`src/rtl/memrw_split_if.sv`:
```
// Request, data-memory and result signals of the memrw_split load/store stage.
// slave is the stage's view; master is the view of whoever drives it.
interface memrw_split_if #(
  parameter int NUM_HART       = 4,
  parameter int REG_WIDTH      = 32,
  parameter int MEM_ADDR_WIDTH = 32
);
  localparam int BYTES_PER_REG = REG_WIDTH / 8;

  logic                      in_valid;
  logic                      in_ready;
  logic [NUM_HART-1:0]       in_hart_sel;
  logic                      in_rd_en;
  logic                      in_wr_en;
  logic [MEM_ADDR_WIDTH-1:0] in_addr;
  logic [REG_WIDTH-1:0]      in_wr_data;
  logic [1:0]                in_size;
  logic                      in_sign_ext;

  logic [MEM_ADDR_WIDTH-1:0] dmem_addr;
  logic                      dmem_rd_en;
  logic                      dmem_wr_en;
  logic [REG_WIDTH-1:0]      dmem_wr_data;
  logic [BYTES_PER_REG-1:0]  dmem_wr_ben;
  logic                      dmem_rd_ack;
  logic [REG_WIDTH-1:0]      dmem_rd_data;
  logic                      dmem_wr_ack;

  logic                      out_valid;
  logic [NUM_HART-1:0]       out_hart_sel;
  logic [REG_WIDTH-1:0]      out_rd_data;
  logic                      out_fault;

  modport slave (
    input  in_valid, in_hart_sel, in_rd_en, in_wr_en, in_addr, in_wr_data, in_size, in_sign_ext,
           dmem_rd_ack, dmem_rd_data, dmem_wr_ack,
    output in_ready, dmem_addr, dmem_rd_en, dmem_wr_en, dmem_wr_data, dmem_wr_ben,
           out_valid, out_hart_sel, out_rd_data, out_fault
  );

  modport master (
    output in_valid, in_hart_sel, in_rd_en, in_wr_en, in_addr, in_wr_data, in_size, in_sign_ext,
           dmem_rd_ack, dmem_rd_data, dmem_wr_ack,
    input  in_ready, dmem_addr, dmem_rd_en, dmem_wr_en, dmem_wr_data, dmem_wr_ben,
           out_valid, out_hart_sel, out_rd_data, out_fault
  );
endinterface

```
`src/rtl/memrw_split.sv`:
```
// Registered multi-cycle load/store stage: splits word-crossing accesses into two
// aligned beats, aligns/extends load data and turns bus timeouts into hart-tagged faults.
module memrw_split #(
  parameter int NUM_HART       = 4,
  parameter int REG_WIDTH      = 32,
  parameter int MEM_ADDR_WIDTH = 32,
  parameter int WAIT_LIMIT     = 255
) (
  input logic         clk,
  input logic         rst,
  memrw_split_if.slave bus
);
  localparam int BYTES_PER_REG = REG_WIDTH / 8;
  localparam int OFF_W         = $clog2(BYTES_PER_REG);
  localparam int CNT_W         = $clog2(WAIT_LIMIT + 1);

  typedef enum logic [1:0] {IDLE, BEAT0, BEAT1, DONE} state_t;

  state_t state, state_n;

  logic [NUM_HART-1:0]       hart_q, hart_n;
  logic                      rd_q, rd_n, wr_q, wr_n;
  logic                      sext_q, sext_n, split_q, split_n;
  logic [1:0]                size_q, size_n;
  logic [OFF_W-1:0]          off_q, off_n;
  logic [REG_WIDTH-1:0]      lo_q, lo_n;
  logic [REG_WIDTH-1:0]      wdata_hi_q, wdata_hi_n;
  logic [BYTES_PER_REG-1:0]  ben_hi_q, ben_hi_n;
  logic [CNT_W-1:0]          cnt_q, cnt_n;

  logic [MEM_ADDR_WIDTH-1:0] dmem_addr_q, dmem_addr_n;
  logic                      dmem_rd_en_q, dmem_rd_en_n;
  logic                      dmem_wr_en_q, dmem_wr_en_n;
  logic [REG_WIDTH-1:0]      dmem_wr_data_q, dmem_wr_data_n;
  logic [BYTES_PER_REG-1:0]  dmem_wr_ben_q, dmem_wr_ben_n;
  logic                      out_valid_q, out_valid_n;
  logic [NUM_HART-1:0]       out_hart_q, out_hart_n;
  logic [REG_WIDTH-1:0]      out_data_q, out_data_n;
  logic                      out_fault_q, out_fault_n;

  logic                       accept, beat_ack, in_split, in_illegal;
  logic [OFF_W-1:0]           in_off;
  logic [2*BYTES_PER_REG-1:0] in_ben_wide;
  logic [2*REG_WIDTH-1:0]     in_data_wide;
  logic [REG_WIDTH-1:0]       lo_v, hi_v, ld_shift, ld_mask, ld_result;
  logic                       ld_sign;

  assign accept   = bus.in_valid && (state == IDLE);
  assign beat_ack = (rd_q && bus.dmem_rd_ack) || (wr_q && bus.dmem_wr_ack);

  // Both beats' lanes come from one double-width shift; the upper half is beat 1.
  assign in_off       = bus.in_addr[OFF_W-1:0];
  assign in_split     = (32'(in_off) + (32'd1 << bus.in_size)) > 32'(BYTES_PER_REG);
  assign in_illegal   = (bus.in_rd_en && bus.in_wr_en) || ((32'd8 << bus.in_size) > 32'(REG_WIDTH));
  assign in_ben_wide  = (2*BYTES_PER_REG)'((1 << (1 << bus.in_size)) - 1) << in_off;
  assign in_data_wide = {{REG_WIDTH{1'b0}}, bus.in_wr_data} << {in_off, 3'b000};

  // The final beat's read word is used directly so the result is ready on the ack edge.
  assign lo_v      = (state == BEAT0) ? bus.dmem_rd_data : lo_q;
  assign hi_v      = (state == BEAT1) ? bus.dmem_rd_data : '0;
  assign ld_shift  = REG_WIDTH'({hi_v, lo_v} >> {off_q, 3'b000});
  assign ld_mask   = {REG_WIDTH{1'b1}} >> (32'(REG_WIDTH) - (32'd8 << size_q));
  assign ld_sign   = sext_q && |(ld_shift & (ld_mask ^ (ld_mask >> 1)));
  assign ld_result = ld_sign ? (ld_shift | ~ld_mask) : (ld_shift & ld_mask);

  always_ff @(posedge clk or posedge rst) begin
    if (rst) begin
      state          <= IDLE;
      hart_q         <= '0;
      rd_q           <= 1'b0;
      wr_q           <= 1'b0;
      sext_q         <= 1'b0;
      split_q        <= 1'b0;
      size_q         <= '0;
      off_q          <= '0;
      lo_q           <= '0;
      wdata_hi_q     <= '0;
      ben_hi_q       <= '0;
      cnt_q          <= '0;
      dmem_addr_q    <= '0;
      dmem_rd_en_q   <= 1'b0;
      dmem_wr_en_q   <= 1'b0;
      dmem_wr_data_q <= '0;
      dmem_wr_ben_q  <= '0;
      out_valid_q    <= 1'b0;
      out_hart_q     <= '0;
      out_data_q     <= '0;
      out_fault_q    <= 1'b0;
    end else begin
      state          <= state_n;
      hart_q         <= hart_n;
      rd_q           <= rd_n;
      wr_q           <= wr_n;
      sext_q         <= sext_n;
      split_q        <= split_n;
      size_q         <= size_n;
      off_q          <= off_n;
      lo_q           <= lo_n;
      wdata_hi_q     <= wdata_hi_n;
      ben_hi_q       <= ben_hi_n;
      cnt_q          <= cnt_n;
      dmem_addr_q    <= dmem_addr_n;
      dmem_rd_en_q   <= dmem_rd_en_n;
      dmem_wr_en_q   <= dmem_wr_en_n;
      dmem_wr_data_q <= dmem_wr_data_n;
      dmem_wr_ben_q  <= dmem_wr_ben_n;
      out_valid_q    <= out_valid_n;
      out_hart_q     <= out_hart_n;
      out_data_q     <= out_data_n;
      out_fault_q    <= out_fault_n;
    end
  end

  always_comb begin
    state_n        = state;
    hart_n         = hart_q;
    rd_n           = rd_q;
    wr_n           = wr_q;
    sext_n         = sext_q;
    split_n        = split_q;
    size_n         = size_q;
    off_n          = off_q;
    lo_n           = lo_q;
    wdata_hi_n     = wdata_hi_q;
    ben_hi_n       = ben_hi_q;
    cnt_n          = cnt_q;
    dmem_addr_n    = dmem_addr_q;
    dmem_rd_en_n   = dmem_rd_en_q;
    dmem_wr_en_n   = dmem_wr_en_q;
    dmem_wr_data_n = dmem_wr_data_q;
    dmem_wr_ben_n  = dmem_wr_ben_q;
    out_valid_n    = 1'b0;
    out_hart_n     = out_hart_q;
    out_data_n     = out_data_q;
    out_fault_n    = out_fault_q;

    case (state)
      IDLE: begin
        if (accept) begin
          hart_n      = bus.in_hart_sel;
          rd_n        = bus.in_rd_en;
          wr_n        = bus.in_wr_en;
          sext_n      = bus.in_sign_ext;
          size_n      = bus.in_size;
          off_n       = in_off;
          split_n     = in_split;
          wdata_hi_n  = in_data_wide[2*REG_WIDTH-1:REG_WIDTH];
          ben_hi_n    = in_ben_wide[2*BYTES_PER_REG-1:BYTES_PER_REG];
          out_hart_n  = bus.in_hart_sel;
          out_data_n  = '0;
          out_fault_n = 1'b0;
          if (in_illegal) begin
            state_n     = DONE;
            out_valid_n = 1'b1;
            out_fault_n = 1'b1;
          end else if (!bus.in_rd_en && !bus.in_wr_en) begin
            state_n     = DONE;
            out_valid_n = 1'b1;
          end else begin
            state_n        = BEAT0;
            cnt_n          = '0;
            dmem_addr_n    = {bus.in_addr[MEM_ADDR_WIDTH-1:OFF_W], {OFF_W{1'b0}}};
            dmem_rd_en_n   = bus.in_rd_en;
            dmem_wr_en_n   = bus.in_wr_en;
            dmem_wr_data_n = in_data_wide[REG_WIDTH-1:0];
            dmem_wr_ben_n  = in_ben_wide[BYTES_PER_REG-1:0];
          end
        end
      end

      BEAT0, BEAT1: begin
        // A matching ack beats the timeout even on the limit cycle.
        if (beat_ack) begin
          if (state == BEAT0) begin
            lo_n = bus.dmem_rd_data;
          end
          if (state == BEAT0 && split_q) begin
            state_n        = BEAT1;
            cnt_n          = '0;
            dmem_addr_n    = dmem_addr_q + MEM_ADDR_WIDTH'(BYTES_PER_REG);
            dmem_wr_data_n = wdata_hi_q;
            dmem_wr_ben_n  = ben_hi_q;
          end else begin
            state_n        = DONE;
            out_valid_n    = 1'b1;
            out_data_n     = rd_q ? ld_result : '0;
            out_fault_n    = 1'b0;
            dmem_addr_n    = '0;
            dmem_rd_en_n   = 1'b0;
            dmem_wr_en_n   = 1'b0;
            dmem_wr_data_n = '0;
            dmem_wr_ben_n  = '0;
          end
        end else if (cnt_q == CNT_W'(WAIT_LIMIT - 1)) begin
          state_n        = DONE;
          out_valid_n    = 1'b1;
          out_data_n     = '0;
          out_fault_n    = 1'b1;
          dmem_addr_n    = '0;
          dmem_rd_en_n   = 1'b0;
          dmem_wr_en_n   = 1'b0;
          dmem_wr_data_n = '0;
          dmem_wr_ben_n  = '0;
        end else begin
          cnt_n = cnt_q + 1'b1;
        end
      end

      DONE: begin
        state_n = IDLE;
      end

      default: begin
        state_n = IDLE;
      end
    endcase
  end

  assign bus.in_ready     = (state == IDLE);
  assign bus.dmem_addr    = dmem_addr_q;
  assign bus.dmem_rd_en   = dmem_rd_en_q;
  assign bus.dmem_wr_en   = dmem_wr_en_q;
  assign bus.dmem_wr_data = dmem_wr_data_q;
  assign bus.dmem_wr_ben  = dmem_wr_ben_q;
  assign bus.out_valid    = out_valid_q;
  assign bus.out_hart_sel = out_hart_q;
  assign bus.out_rd_data  = out_data_q;
  assign bus.out_fault    = out_fault_q;
endmodule

```
`src/flat_wrapper.sv`:
```
// flat-port wrapper written by rule: the top's interface ports become plain ports
module memrw_split_flat 
#(
  parameter int NUM_HART       = 4,
  parameter int REG_WIDTH      = 32,
  parameter int MEM_ADDR_WIDTH = 32,
  parameter int WAIT_LIMIT     = 255
)
  (clk, rst, bus_in_valid, bus_in_hart_sel, bus_in_rd_en, bus_in_wr_en, bus_in_addr, bus_in_wr_data, bus_in_size, bus_in_sign_ext, bus_dmem_rd_ack, bus_dmem_rd_data, bus_dmem_wr_ack, bus_in_ready, bus_dmem_addr, bus_dmem_rd_en, bus_dmem_wr_en, bus_dmem_wr_data, bus_dmem_wr_ben, bus_out_valid, bus_out_hart_sel, bus_out_rd_data, bus_out_fault);
  memrw_split_if #(.NUM_HART(NUM_HART), .REG_WIDTH(REG_WIDTH), .MEM_ADDR_WIDTH(MEM_ADDR_WIDTH)) bus_i ();
  input logic clk;
  input logic rst;
  input wire logic [$bits(bus_i.in_valid)-1:0] bus_in_valid;
  input wire logic [$bits(bus_i.in_hart_sel)-1:0] bus_in_hart_sel;
  input wire logic [$bits(bus_i.in_rd_en)-1:0] bus_in_rd_en;
  input wire logic [$bits(bus_i.in_wr_en)-1:0] bus_in_wr_en;
  input wire logic [$bits(bus_i.in_addr)-1:0] bus_in_addr;
  input wire logic [$bits(bus_i.in_wr_data)-1:0] bus_in_wr_data;
  input wire logic [$bits(bus_i.in_size)-1:0] bus_in_size;
  input wire logic [$bits(bus_i.in_sign_ext)-1:0] bus_in_sign_ext;
  input wire logic [$bits(bus_i.dmem_rd_ack)-1:0] bus_dmem_rd_ack;
  input wire logic [$bits(bus_i.dmem_rd_data)-1:0] bus_dmem_rd_data;
  input wire logic [$bits(bus_i.dmem_wr_ack)-1:0] bus_dmem_wr_ack;
  output wire logic [$bits(bus_i.in_ready)-1:0] bus_in_ready;
  output wire logic [$bits(bus_i.dmem_addr)-1:0] bus_dmem_addr;
  output wire logic [$bits(bus_i.dmem_rd_en)-1:0] bus_dmem_rd_en;
  output wire logic [$bits(bus_i.dmem_wr_en)-1:0] bus_dmem_wr_en;
  output wire logic [$bits(bus_i.dmem_wr_data)-1:0] bus_dmem_wr_data;
  output wire logic [$bits(bus_i.dmem_wr_ben)-1:0] bus_dmem_wr_ben;
  output wire logic [$bits(bus_i.out_valid)-1:0] bus_out_valid;
  output wire logic [$bits(bus_i.out_hart_sel)-1:0] bus_out_hart_sel;
  output wire logic [$bits(bus_i.out_rd_data)-1:0] bus_out_rd_data;
  output wire logic [$bits(bus_i.out_fault)-1:0] bus_out_fault;
  assign bus_i.in_valid = bus_in_valid;
  assign bus_i.in_hart_sel = bus_in_hart_sel;
  assign bus_i.in_rd_en = bus_in_rd_en;
  assign bus_i.in_wr_en = bus_in_wr_en;
  assign bus_i.in_addr = bus_in_addr;
  assign bus_i.in_wr_data = bus_in_wr_data;
  assign bus_i.in_size = bus_in_size;
  assign bus_i.in_sign_ext = bus_in_sign_ext;
  assign bus_i.dmem_rd_ack = bus_dmem_rd_ack;
  assign bus_i.dmem_rd_data = bus_dmem_rd_data;
  assign bus_i.dmem_wr_ack = bus_dmem_wr_ack;
  assign bus_in_ready = bus_i.in_ready;
  assign bus_dmem_addr = bus_i.dmem_addr;
  assign bus_dmem_rd_en = bus_i.dmem_rd_en;
  assign bus_dmem_wr_en = bus_i.dmem_wr_en;
  assign bus_dmem_wr_data = bus_i.dmem_wr_data;
  assign bus_dmem_wr_ben = bus_i.dmem_wr_ben;
  assign bus_out_valid = bus_i.out_valid;
  assign bus_out_hart_sel = bus_i.out_hart_sel;
  assign bus_out_rd_data = bus_i.out_rd_data;
  assign bus_out_fault = bus_i.out_fault;
  memrw_split #(.NUM_HART(NUM_HART), .REG_WIDTH(REG_WIDTH), .MEM_ADDR_WIDTH(MEM_ADDR_WIDTH), .WAIT_LIMIT(WAIT_LIMIT)) u_core (.clk(clk), .rst(rst), .bus(bus_i));
endmodule
```
`config.mk`:
```
export PLATFORM = asap7
export DESIGN_NAME = memrw_split_flat
export DESIGN_NICKNAME = d
export VERILOG_FILES = /design/src/rtl/memrw_split_if.sv /design/src/rtl/memrw_split.sv /design/src/flat_wrapper.sv
export SDC_FILE = /design/constraint.sdc
export NUM_CORES = 1
export LEC_CHECK = 0
export BUFFER_PORTS_ARGS = -buffer_cell BUFx2_ASAP7_75t_R
export CAP_MARGIN = 20
export CORE_MARGIN = 2
export CORE_UTILIZATION = 45
export CORNER = BC
export CTS_BUF_LIST = BUFx8_ASAP7_75t_R
export CTS_CLUSTER_SIZE = 8
export DETAILED_ROUTE_END_ITERATION = 16
export PLACE_DENSITY = 0.78
export SYNTH_ARGS = -nofsm -noshare
export SYNTH_HDL_FRONTEND = slang
export SYNTH_SLANG_ARGS = --single-unit
export TNS_END_PERCENT = 50
```
`constraint.sdc`:
```
# times in ps, capacitances in fF
create_clock -name clk -period 350 [get_ports clk]
set_input_delay 35 -clock clk [delete_from_list [all_inputs] [get_ports clk]]
set_output_delay 35 -clock clk [all_outputs]
set_load 1 [all_outputs]
```
==> results.toml, run 1 <==
[logic_synthesis]
mappedNetlistArea_um2 = 166.3
ys.flop_type = "DFFASRHQNx1"
yosys.area.top_type = "DFFASRHQNx1"
synthCells = 1258
yosysUniqueCellTypes = 40
netlist_top_cells_area = "DFFASRHQNx1 (42%), AO21x1 (7.8%), INVx1 (5.3%)"
synth_top_area_share_pct = 41.71
yosysMostFrequentCell = "INVx1"
synthTopCellsByCount = "INVx1 (202), DFFASRHQNx1 (183), AO21x1 (148)"
synth.avg_cell_area_um2 = 0.1322
seq_area_frac_synth_pct = 41.71
ys_ff_latch = 183
ys_warn_count = 1
ys_async_sr_fraction_pct = 100.0

[clocking]
root_buffer = "BUFx8"
clk_latency_ps = 54
clock_sinks = 183
cts_made_buffers = 17
clk_pin_slew_worst_paths_ps = 16
cts_resized = 0
clockBufferDepth = 2
cts_tree = "built"
cts_max_level = 4

[worst_setup_path]
worstReg2RegEnd = "u_core.bus.dmem_wr_data[6]"
critPathMaxFanout = 34
r2r_start = "u_core.state[1]"
cp-end-kind = "flip-flop"
worstPathArrival_ps = 357
ff2ff_setup_slack_ps = 31
startpoint_type = "flip-flop"
worstSetupPathType = "reg -> reg"
critPathRequiredTime_ps = 389
r2r_cells = 7

[final_layout]
finish.instance_area_um2 = 195.6
drive_above_1_share_pct = 34.17
post-route-util_pct = 54.00
num-fill-cells = 1860
layout.nets = 1739
num_antenna_cells = 0
regArea_um2 = 69.37
multiInputGateArea_um2 = 80.57
area_growth_pct = 17.64

[floorplan]
die_x_um = 23.22
fp.coreArea_um2 = 362.3
die_h_um = 23.22
io_pins = 219
start_util_pct = 45.90
dieArea_um2 = 539.4
rows = 70

[sta]
tns_ps = 0
hold_viol_final = 0
fmax_mhz = 3135
setup_violations = 0
fin_crit_sh_pct = 91.13
min_period_ps = 319.0
final_max_slew_viol_count = 0
slew_headroom_pct = 52.60
tightest_slew_ps = 151.7
skew_ps = 6.798
grt_setup_unrepaired = "no"

[power]
p_seq_share_pct = 28.4
combinationalPowerShare_pct = 61.1
power.density_nw_per_um2 = 27510
clkPwrFrac_pct = 10.6
worst_ir_drop_vdd_uv = 9853
p_int_mw = 3.105
swShare_pct = 42.29
p_leak_nw = 91.32
p_sw_mw = 2.276

[detailed_routing]
vias = 14080
drt_pass1_iterations = 4
antenna_left = 0
drt-initial-drc-count = 540
routed_wl_um = 4586
wl_per_cell_um = 2.574
avgViaCountPerCell = 7.901
drc_errors = 0

[grt]
gr-usage-m3_pct = 18.32
groute.usage.overall_pct = 9.953
grt_start_max_net_pins = 56
grt-ovfl-total = 0
grt_pass1_vias = 12290
grt-busiest-layer = "M2"
m4_usage_pct = 4.573
grt_pass1_wl_um = 6914
grtUsagem2_pct = 23.06

[place]
hpwl_um = 3397
io_buffers = 216
place.gp.congestion = 0.5921
place_area_um2 = 189.1

[worst_hold_path]
min_path_type = "in -> async"

[status]
status = "complete, no violations"

[run]
cap_violations = 0
routing by layer:
layer	wire length, um	vias to the layer above
M4	763	154
M3	2088	1333
M7	0	-
M2	1522	7605
M5	211	2
M1	-	4985
M6	0	0
worst max path at each step:
| stage | from | end | slack [ps] | depth (start not counted) |
|---|---|---|---|---|
| floorplan | u_core.bus.dmem_addr[2] | u_core.bus.dmem_addr[26] | 105 | 7 |
| global placement | u_core.state[1] | u_core.bus.dmem_addr[16] | 52 | 7 |
| detailed placement | u_core.state[1] | u_core.bus.dmem_addr[16] | 45 | 7 |
| CTS | u_core.state[1] | u_core.bus.dmem_addr[16] | 40 | 7 |
| global route | u_core.state[1] | u_core.bus.dmem_wr_data[6] | 26 | 7 |
| finish | u_core.state[1] | u_core.bus.dmem_wr_data[6] | 31 | 7 |
timing repair:
item | in CTS | in global routing
endpoints found under the hold margin | 37 | 1
setup buffers | 0 | 0
hold buffers | 26 | 1
per-stage QoR:
step | power (mW) | setup WS [ps] | cells | hold WS, ps
final | 5.382 | 31.05 | 1782 | 0.1065
after global routing | 5.556 | 26.14 | 1782 | 0.1000
after CTS | 5.357 | 39.95 | 1781 | 0.1028
after detailed placement | 4.789 | 44.99 | 1723 | 39.05
after global placement | 4.748 | 52.32 | 1723 | 38.92
after floorplan | 4.251 | 105.2 | 1441 | 36.95
power groups by stage:
stage	combinational (mW)	sequential, mW	clock (mW)
final	3.29	1.53	0.569
after floorplan	2.77	1.48	0
after global routing	3.42	1.54	0.593
after global placement	3.21	1.53	0
after CTS	3.26	1.52	0.570
after detailed placement	3.25	1.54	0
state kept, by name (all words and copies together) (netlist names), 2 cells and up:
name and count:
u_core.ben_hi_q 3, u_core.bus.dmem_addr 30, u_core.bus.dmem_wr_ben 4, u_core.bus.dmem_wr_data 32, u_core.bus.out_hart_sel 4, u_core.bus.out_rd_data 32, u_core.cnt_q 8, u_core.lo_q 32
u_core.off_q 2, u_core.size_q 2, u_core.state 2, u_core.wdata_hi_q 24
cell families (layout without fill, tap and decap cells):
family / Yosys count / after routing / synth area share [%]
AO/OA/AOI/OAI: 470 / 470 / 31.97
XOR/XNOR: 4 / 4 / 0.3945
buffers and inverters: 302 / 503 / 9.792
flip-flops: 183 / 183 / 41.71
other: 2 / 185 / 0.05260
AND/OR/NAND/NOR: 297 / 297 / 16.08
layout make-up:
cell class / instances / area share [%]
Multi-Input combinational cell: 771 / 41.18
Sequential cell: 183 / 35.46
Timing Repair Buffer: 268 / 10.23
Inverter: 203 / 4.568
Tie cell: 185 / 4.136
Tap cell: 140 / 2.087
Clock buffer: 18 / 1.610
Clock inverter: 14 / 0.7303
cell usage in the layout (no fill, tap or decap), types with 23 or more instances in the layout:
cell	count
OA21x2	85
NOR2x1	41
AO21x1	148
OR3x1	34
OR2x2	30
BUFx2	243
INVx1	203
DFFASRHQNx1	183
AND3x1	45
AND2x2	98
TIEHIx1	183
AO221x1	51
BUFx3	23
OA211x2	30
AO32x1	67
worst max-delay path, stage by stage (launching register included):
cell	delay [ps]
DFFASRHQNx1	65
INVx2	47
NAND2x1	36
AOI22x1	35
NAND2x1	24
BUFx3	36
AO221x1	27
OA21x2	16
(Power assumes the default switching activity.)
==> inputs of run 2 (changes only) <==
--- a/config.mk
+++ b/config.mk
@@ -10,7 +10,6 @@
 export CORE_MARGIN = 2
 export CORE_UTILIZATION = 45
 export CORNER = BC
-export CTS_BUF_LIST = BUFx8_ASAP7_75t_R
 export CTS_CLUSTER_SIZE = 8
 export DETAILED_ROUTE_END_ITERATION = 16
 export PLACE_DENSITY = 0.78
==> run 2 against run 1 <==
  * Worst hold slack better by 3.1 ps
  * First-iteration DRC count is 16% higher
  * Power is 1.8% higher
  * Register-to-register slack hardly changed
  * Combinational power hardly changed
  * Clock power is 12% higher
  * Non-clock buffer count is 101 higher
  * Wire length is 2.9% higher
  * Critical endpoint unchanged
  * Die area stayed put
  * Final area is 4.0% higher
  * Largest cell class unchanged
  * Critical path type unchanged
  * Count of clock-buffer cells in the layout is 2 higher
==> results.toml, run 2 (synthesized netlist as in run 1, its figures left out) <==
[worst_setup_path]
cp-end-kind = "flip-flop"
critPathRequiredTime_ps = 402
worstSetupPathType = "reg -> reg"
worstPathArrival_ps = 370
critPathMaxFanout = 34
startpoint_type = "flip-flop"
ff2ff_setup_slack_ps = 32

[power]
p_leak_nw = 96.39
worst_ir_drop_vdd_uv = 9860
power.density_nw_per_um2 = 26940

[grt]
grt_pass1_wl_um = 7138
grt_pass1_vias = 12790
grt_start_max_net_pins = 56
grt-ovfl-total = 0
groute.usage.overall_pct = 10.26

[sta]
min_period_ps = 318.1
slew_headroom_pct = 51.42
grt_setup_unrepaired = "no"
final_max_slew_viol_count = 0
tightest_slew_ps = 155.5
fmax_mhz = 3144
hold_viol_final = 0
skew_ps = 7.676
fin_crit_sh_pct = 90.88
tns_ps = 0
setup_violations = 0

[clocking]
cts_resized = 0
cts_made_buffers = 17
clock_sinks = 183
clk_pin_slew_worst_paths_ps = 14
clk_latency_ps = 69
cts_tree = "built"
root_buffer = "BUFx4"
clockBufferDepth = 2
cts_max_level = 4

[detailed_routing]
routed_wl_um = 4718
antenna_left = 0
vias = 14750
drt-initial-drc-count = 627
drc_errors = 0
avgViaCountPerCell = 7.832
wl_per_cell_um = 2.506
drt_pass1_iterations = 4

[floorplan]
die_x_um = 23.22
start_util_pct = 45.90
rows = 70
dieArea_um2 = 539.4
io_pins = 219
die_h_um = 23.22
fp.coreArea_um2 = 362.3

[final_layout]
layout.nets = 1840
layout_commonest_cell = "BUFx2"
drive_above_1_share_pct = 38.10
final_cell_mix = "BUFx2 (346), INVx1 (201), DFFASRHQNx1 (183), TIEHIx1 (183), AO21x1 (148)"
area_growth_pct = 22.34
num_antenna_cells = 0
instances_no_fill = 1883

[place]
io_buffers = 216
place.gp.congestion = 0.5921
dp_cells = 1723
hpwl_um = 3397

[status]
status = "complete, no violations"

[run]
cap_violations = 0

[worst_hold_path]
min_path_type = "in -> reg"
[run 2: cell count changes in the layout (fill, tap and decap cells not counted)]
cell	delta
INVx1	-2
BUFx10	+16
BUFx4	+1
BUFx8	-17
BUFx2	+103
[run 2: per-layer routing]
layer  track usage (%)  wire, um
M7                   0         0
M6              0.3420        16
M5               3.006       212
M4               4.400       777
M3               19.44      2176
M2               23.41      1534
[run 2: per-stage QoR]
| step | hold slack (ps) | setup slack (ps) | power (mW) | area (um^2) | utilization [%] |
|---|---|---|---|---|---|
| 2_1_floorplan | 36.95 | 105.2 | 4.251 | 174.3 | - |
| 3_3_place_gp | 38.92 | 52.32 | 4.748 | 189.1 | 52.19 |
| 3_5_place_dp | 39.05 | 44.99 | 4.789 | 189.1 | 52.19 |
| 4_1_cts | 0.5338 | 41.06 | 5.450 | 203.2 | 56.08 |
| 5_1_grt | 0.3257 | 26.35 | 5.655 | 203.5 | 56.16 |
| 6_report | 3.181 | 31.90 | 5.481 | 203.5 | 56.16 |
[run 2: what timing repair did]
action                    CTS  global route
hold buffers              124             4
hold endpoints to repair  142             7
setup buffers               0             0
[run 2: final cells by class]
type / instances / area [um^2]
multi-input cells: 771 / 80.57
repair buffers: 369 / 27.38
flip-flops and latches: 183 / 69.37
fillers: 1804 / 158.8
well taps: 140 / 4.082
clock buffers: 20 / 3.689
clock inverters: 12 / 1.341
inverters: 203 / 8.938
tie cells: 185 / 8.092
[run 2: report_power, final]
part | internal (mW) | switching (mW)
logic | 1.58 | 1.74
clock network | 0.314 | 0.321
registers | 1.29 | 0.239
[run 2: final timing paths]
check	end	cells after the start	startpoint
worst min register to register	u_core.bus.out_rd_data[7]	1	u_core.bus.out_rd_data[7]
worst max-delay path	u_core.bus.dmem_wr_data[6]	7	u_core.state[1]
worst max register to register	u_core.bus.dmem_wr_data[6]	7	u_core.state[1]
min in group asynchronous	u_core.bus.out_hart_sel[0]	5	rst
max in group asynchronous	u_core.bus.dmem_wr_data[8]	6	rst
worst min-delay path	u_core.bus.dmem_addr[4]	4	bus_in_addr[4]
[run 2: worst max-delay path: stages (launching register included)]
cell and delay [ps]:
DFFASRHQNx1 65, INVx2 47, NAND2x1 36, AOI22x1 34
NAND2x1 24, BUFx3 35, AO221x1 28, OA21x2 16
==> inputs of run 3 (changes only) <==
--- a/config.mk
+++ b/config.mk
@@ -13,6 +13,8 @@
 export CTS_CLUSTER_SIZE = 8
 export DETAILED_ROUTE_END_ITERATION = 16
 export PLACE_DENSITY = 0.78
+export REMOVE_ABC_BUFFERS = 1
+export SLEW_MARGIN = 20
 export SYNTH_ARGS = -nofsm -noshare
 export SYNTH_HDL_FRONTEND = slang
 export SYNTH_SLANG_ARGS = --single-unit
==> run 3 against run 2 <==
  * Flip-flop and latch count did not move
  * Utilization up 0.40 points
  * Sequential power is essentially flat
  * Largest cell class unchanged
  * Count of clock-buffer cells in the layout grew 2
  * Sequential share of layout area fell by 0.24 points
  * Worst hold slack improved by 0.98 ps
==> results.toml, run 3 (synthesized netlist as in run 1, its figures left out) <==
[sta]
whs_ps = 4.157
setup_violations = 0
grt_setup_unrepaired = "no"
slew_headroom_pct = 46.90
hold_viol_final = 0
min_period_ps = 305.4
tightest_slew_ps = 169.9
skew_ps = 5.650
fin_ws_ps = 44.63
fmax_mhz = 3275
fin_crit_sh_pct = 87.25
final_max_slew_viol_count = 0
tns_ps = 0

[final_layout]
instances_no_fill = 1886
layout_commonest_cell = "BUFx2"
finish.instance_area_um2 = 204.9
area_growth_pct = 23.21
final_cell_mix = "BUFx2 (345), INVx1 (201), DFFASRHQNx1 (183), TIEHIx1 (183), AO21x1 (148)"
drive_above_1_share_pct = 38.20
layout.nets = 1843
num_antenna_cells = 0
post-route-util_pct = 56.56

[floorplan]
die_h_um = 23.22
die_x_um = 23.22
rows = 70
start_util_pct = 45.90
fp.coreArea_um2 = 362.3
dieArea_um2 = 539.4
io_pins = 219

[clocking]
cts_made_buffers = 17
clk_pin_slew_worst_paths_ps = 20
cts_setup_buffers = 0
cts_resized = 0
clockBufferDepth = 2
clock_sinks = 183
cts_max_level = 4
root_buffer = "BUFx4"
cts_tree = "built"
clk_latency_ps = 67

[detailed_routing]
drc_errors = 0
antenna_left = 0
top_layer = "M5"
m2_length_um = 1493
wl_per_cell_um = 2.485
vias = 14730
route.m4.wl_um = 841
routed_wl_um = 4686
wl_m3_um = 2193
drt_pass1_iterations = 4
avgViaCountPerCell = 7.808
drt-initial-drc-count = 549

[place]
place_area_um2 = 189.5
dp_cells = 1726
hpwl_um = 3289
place.gp.congestion = 0.5803
io_buffers = 216
pre_cts_slack_ps = 65.25

[worst_setup_path]
worstPathArrival_ps = 356
worstSetupPathType = "reg -> reg"
cp-end-kind = "flip-flop"
ff2ff_setup_slack_ps = 45
startpoint_type = "flip-flop"
critPathRequiredTime_ps = 401
critPathMaxFanout = 53

[power]
power.density_nw_per_um2 = 27070
p_leak_nw = 97.23
worst_ir_drop_vdd_uv = 8784
power_mw = 5.547

[grt]
grt-ovfl-total = 0
groute.usage.overall_pct = 10.21
grt_pass1_vias = 12820
grt_pass1_wl_um = 7077
grt_start_max_net_pins = 70

[worst_hold_path]
min_path_type = "in -> reg"

[status]
status = "complete, no violations"

[run]
cap_violations = 0
==> run 3: path summary, 6_finish.rpt <==
path	endpoint	cells after the start	from
max in group asynchronous	u_core.bus.dmem_wr_ben[0]	5	rst
max	u_core.bus.dmem_wr_data[22]	7	u_core.state[1]
min	u_core.size_q[1]	3	bus_in_size[1]
min reg2reg	u_core.bus.out_rd_data[3]	1	u_core.bus.out_rd_data[3]
max reg2reg	u_core.bus.dmem_wr_data[22]	7	u_core.state[1]
min in group asynchronous	u_core.bus.out_rd_data[1]	4	rst
==> run 3: what timing repair did <==
action	in CTS	in global routing
hold buffers	122	6
endpoints found under the setup margin	0	0
endpoints found under the hold margin	124	6
==> run 3: routing by layer <==
layer | vias to the layer above | global-route usage [%]
M7 | - | 0
M6 | 0 | 0
M5 | 0 | 2.264
M4 | 157 | 4.731
M3 | 1494 | 19.86
M2 | 7882 | 23.16
M1 | 5192 | -
==> run 3: report_power, final <==
part           internal (mW)  leakage [nW]  switching [mW]
Sequential              1.29          20.4           0.222
Clock                  0.358          4.77           0.323
Combinational           1.60          72.0            1.75
==> run 3: layout make-up <==
class                   count  area, um^2
flip-flops and latches    183       69.37
fillers                  1837       157.4
clock buffers              22       4.257
tie cells                 185       8.092
repair buffers            372       27.82
inverters                 203       8.923
multi-input cells         771       80.57
well taps                 140       4.082
clock inverters            10       1.808
==> run 3: worst max-delay path, stage by stage (launching register included) <==
cell and delay (ps):
DFFASRHQNx1 48, BUFx6f 24, XOR2x2 47, NAND3x1 17, NAND2x1 33, BUFx6f 30, OR2x2 29, OA21x2 16
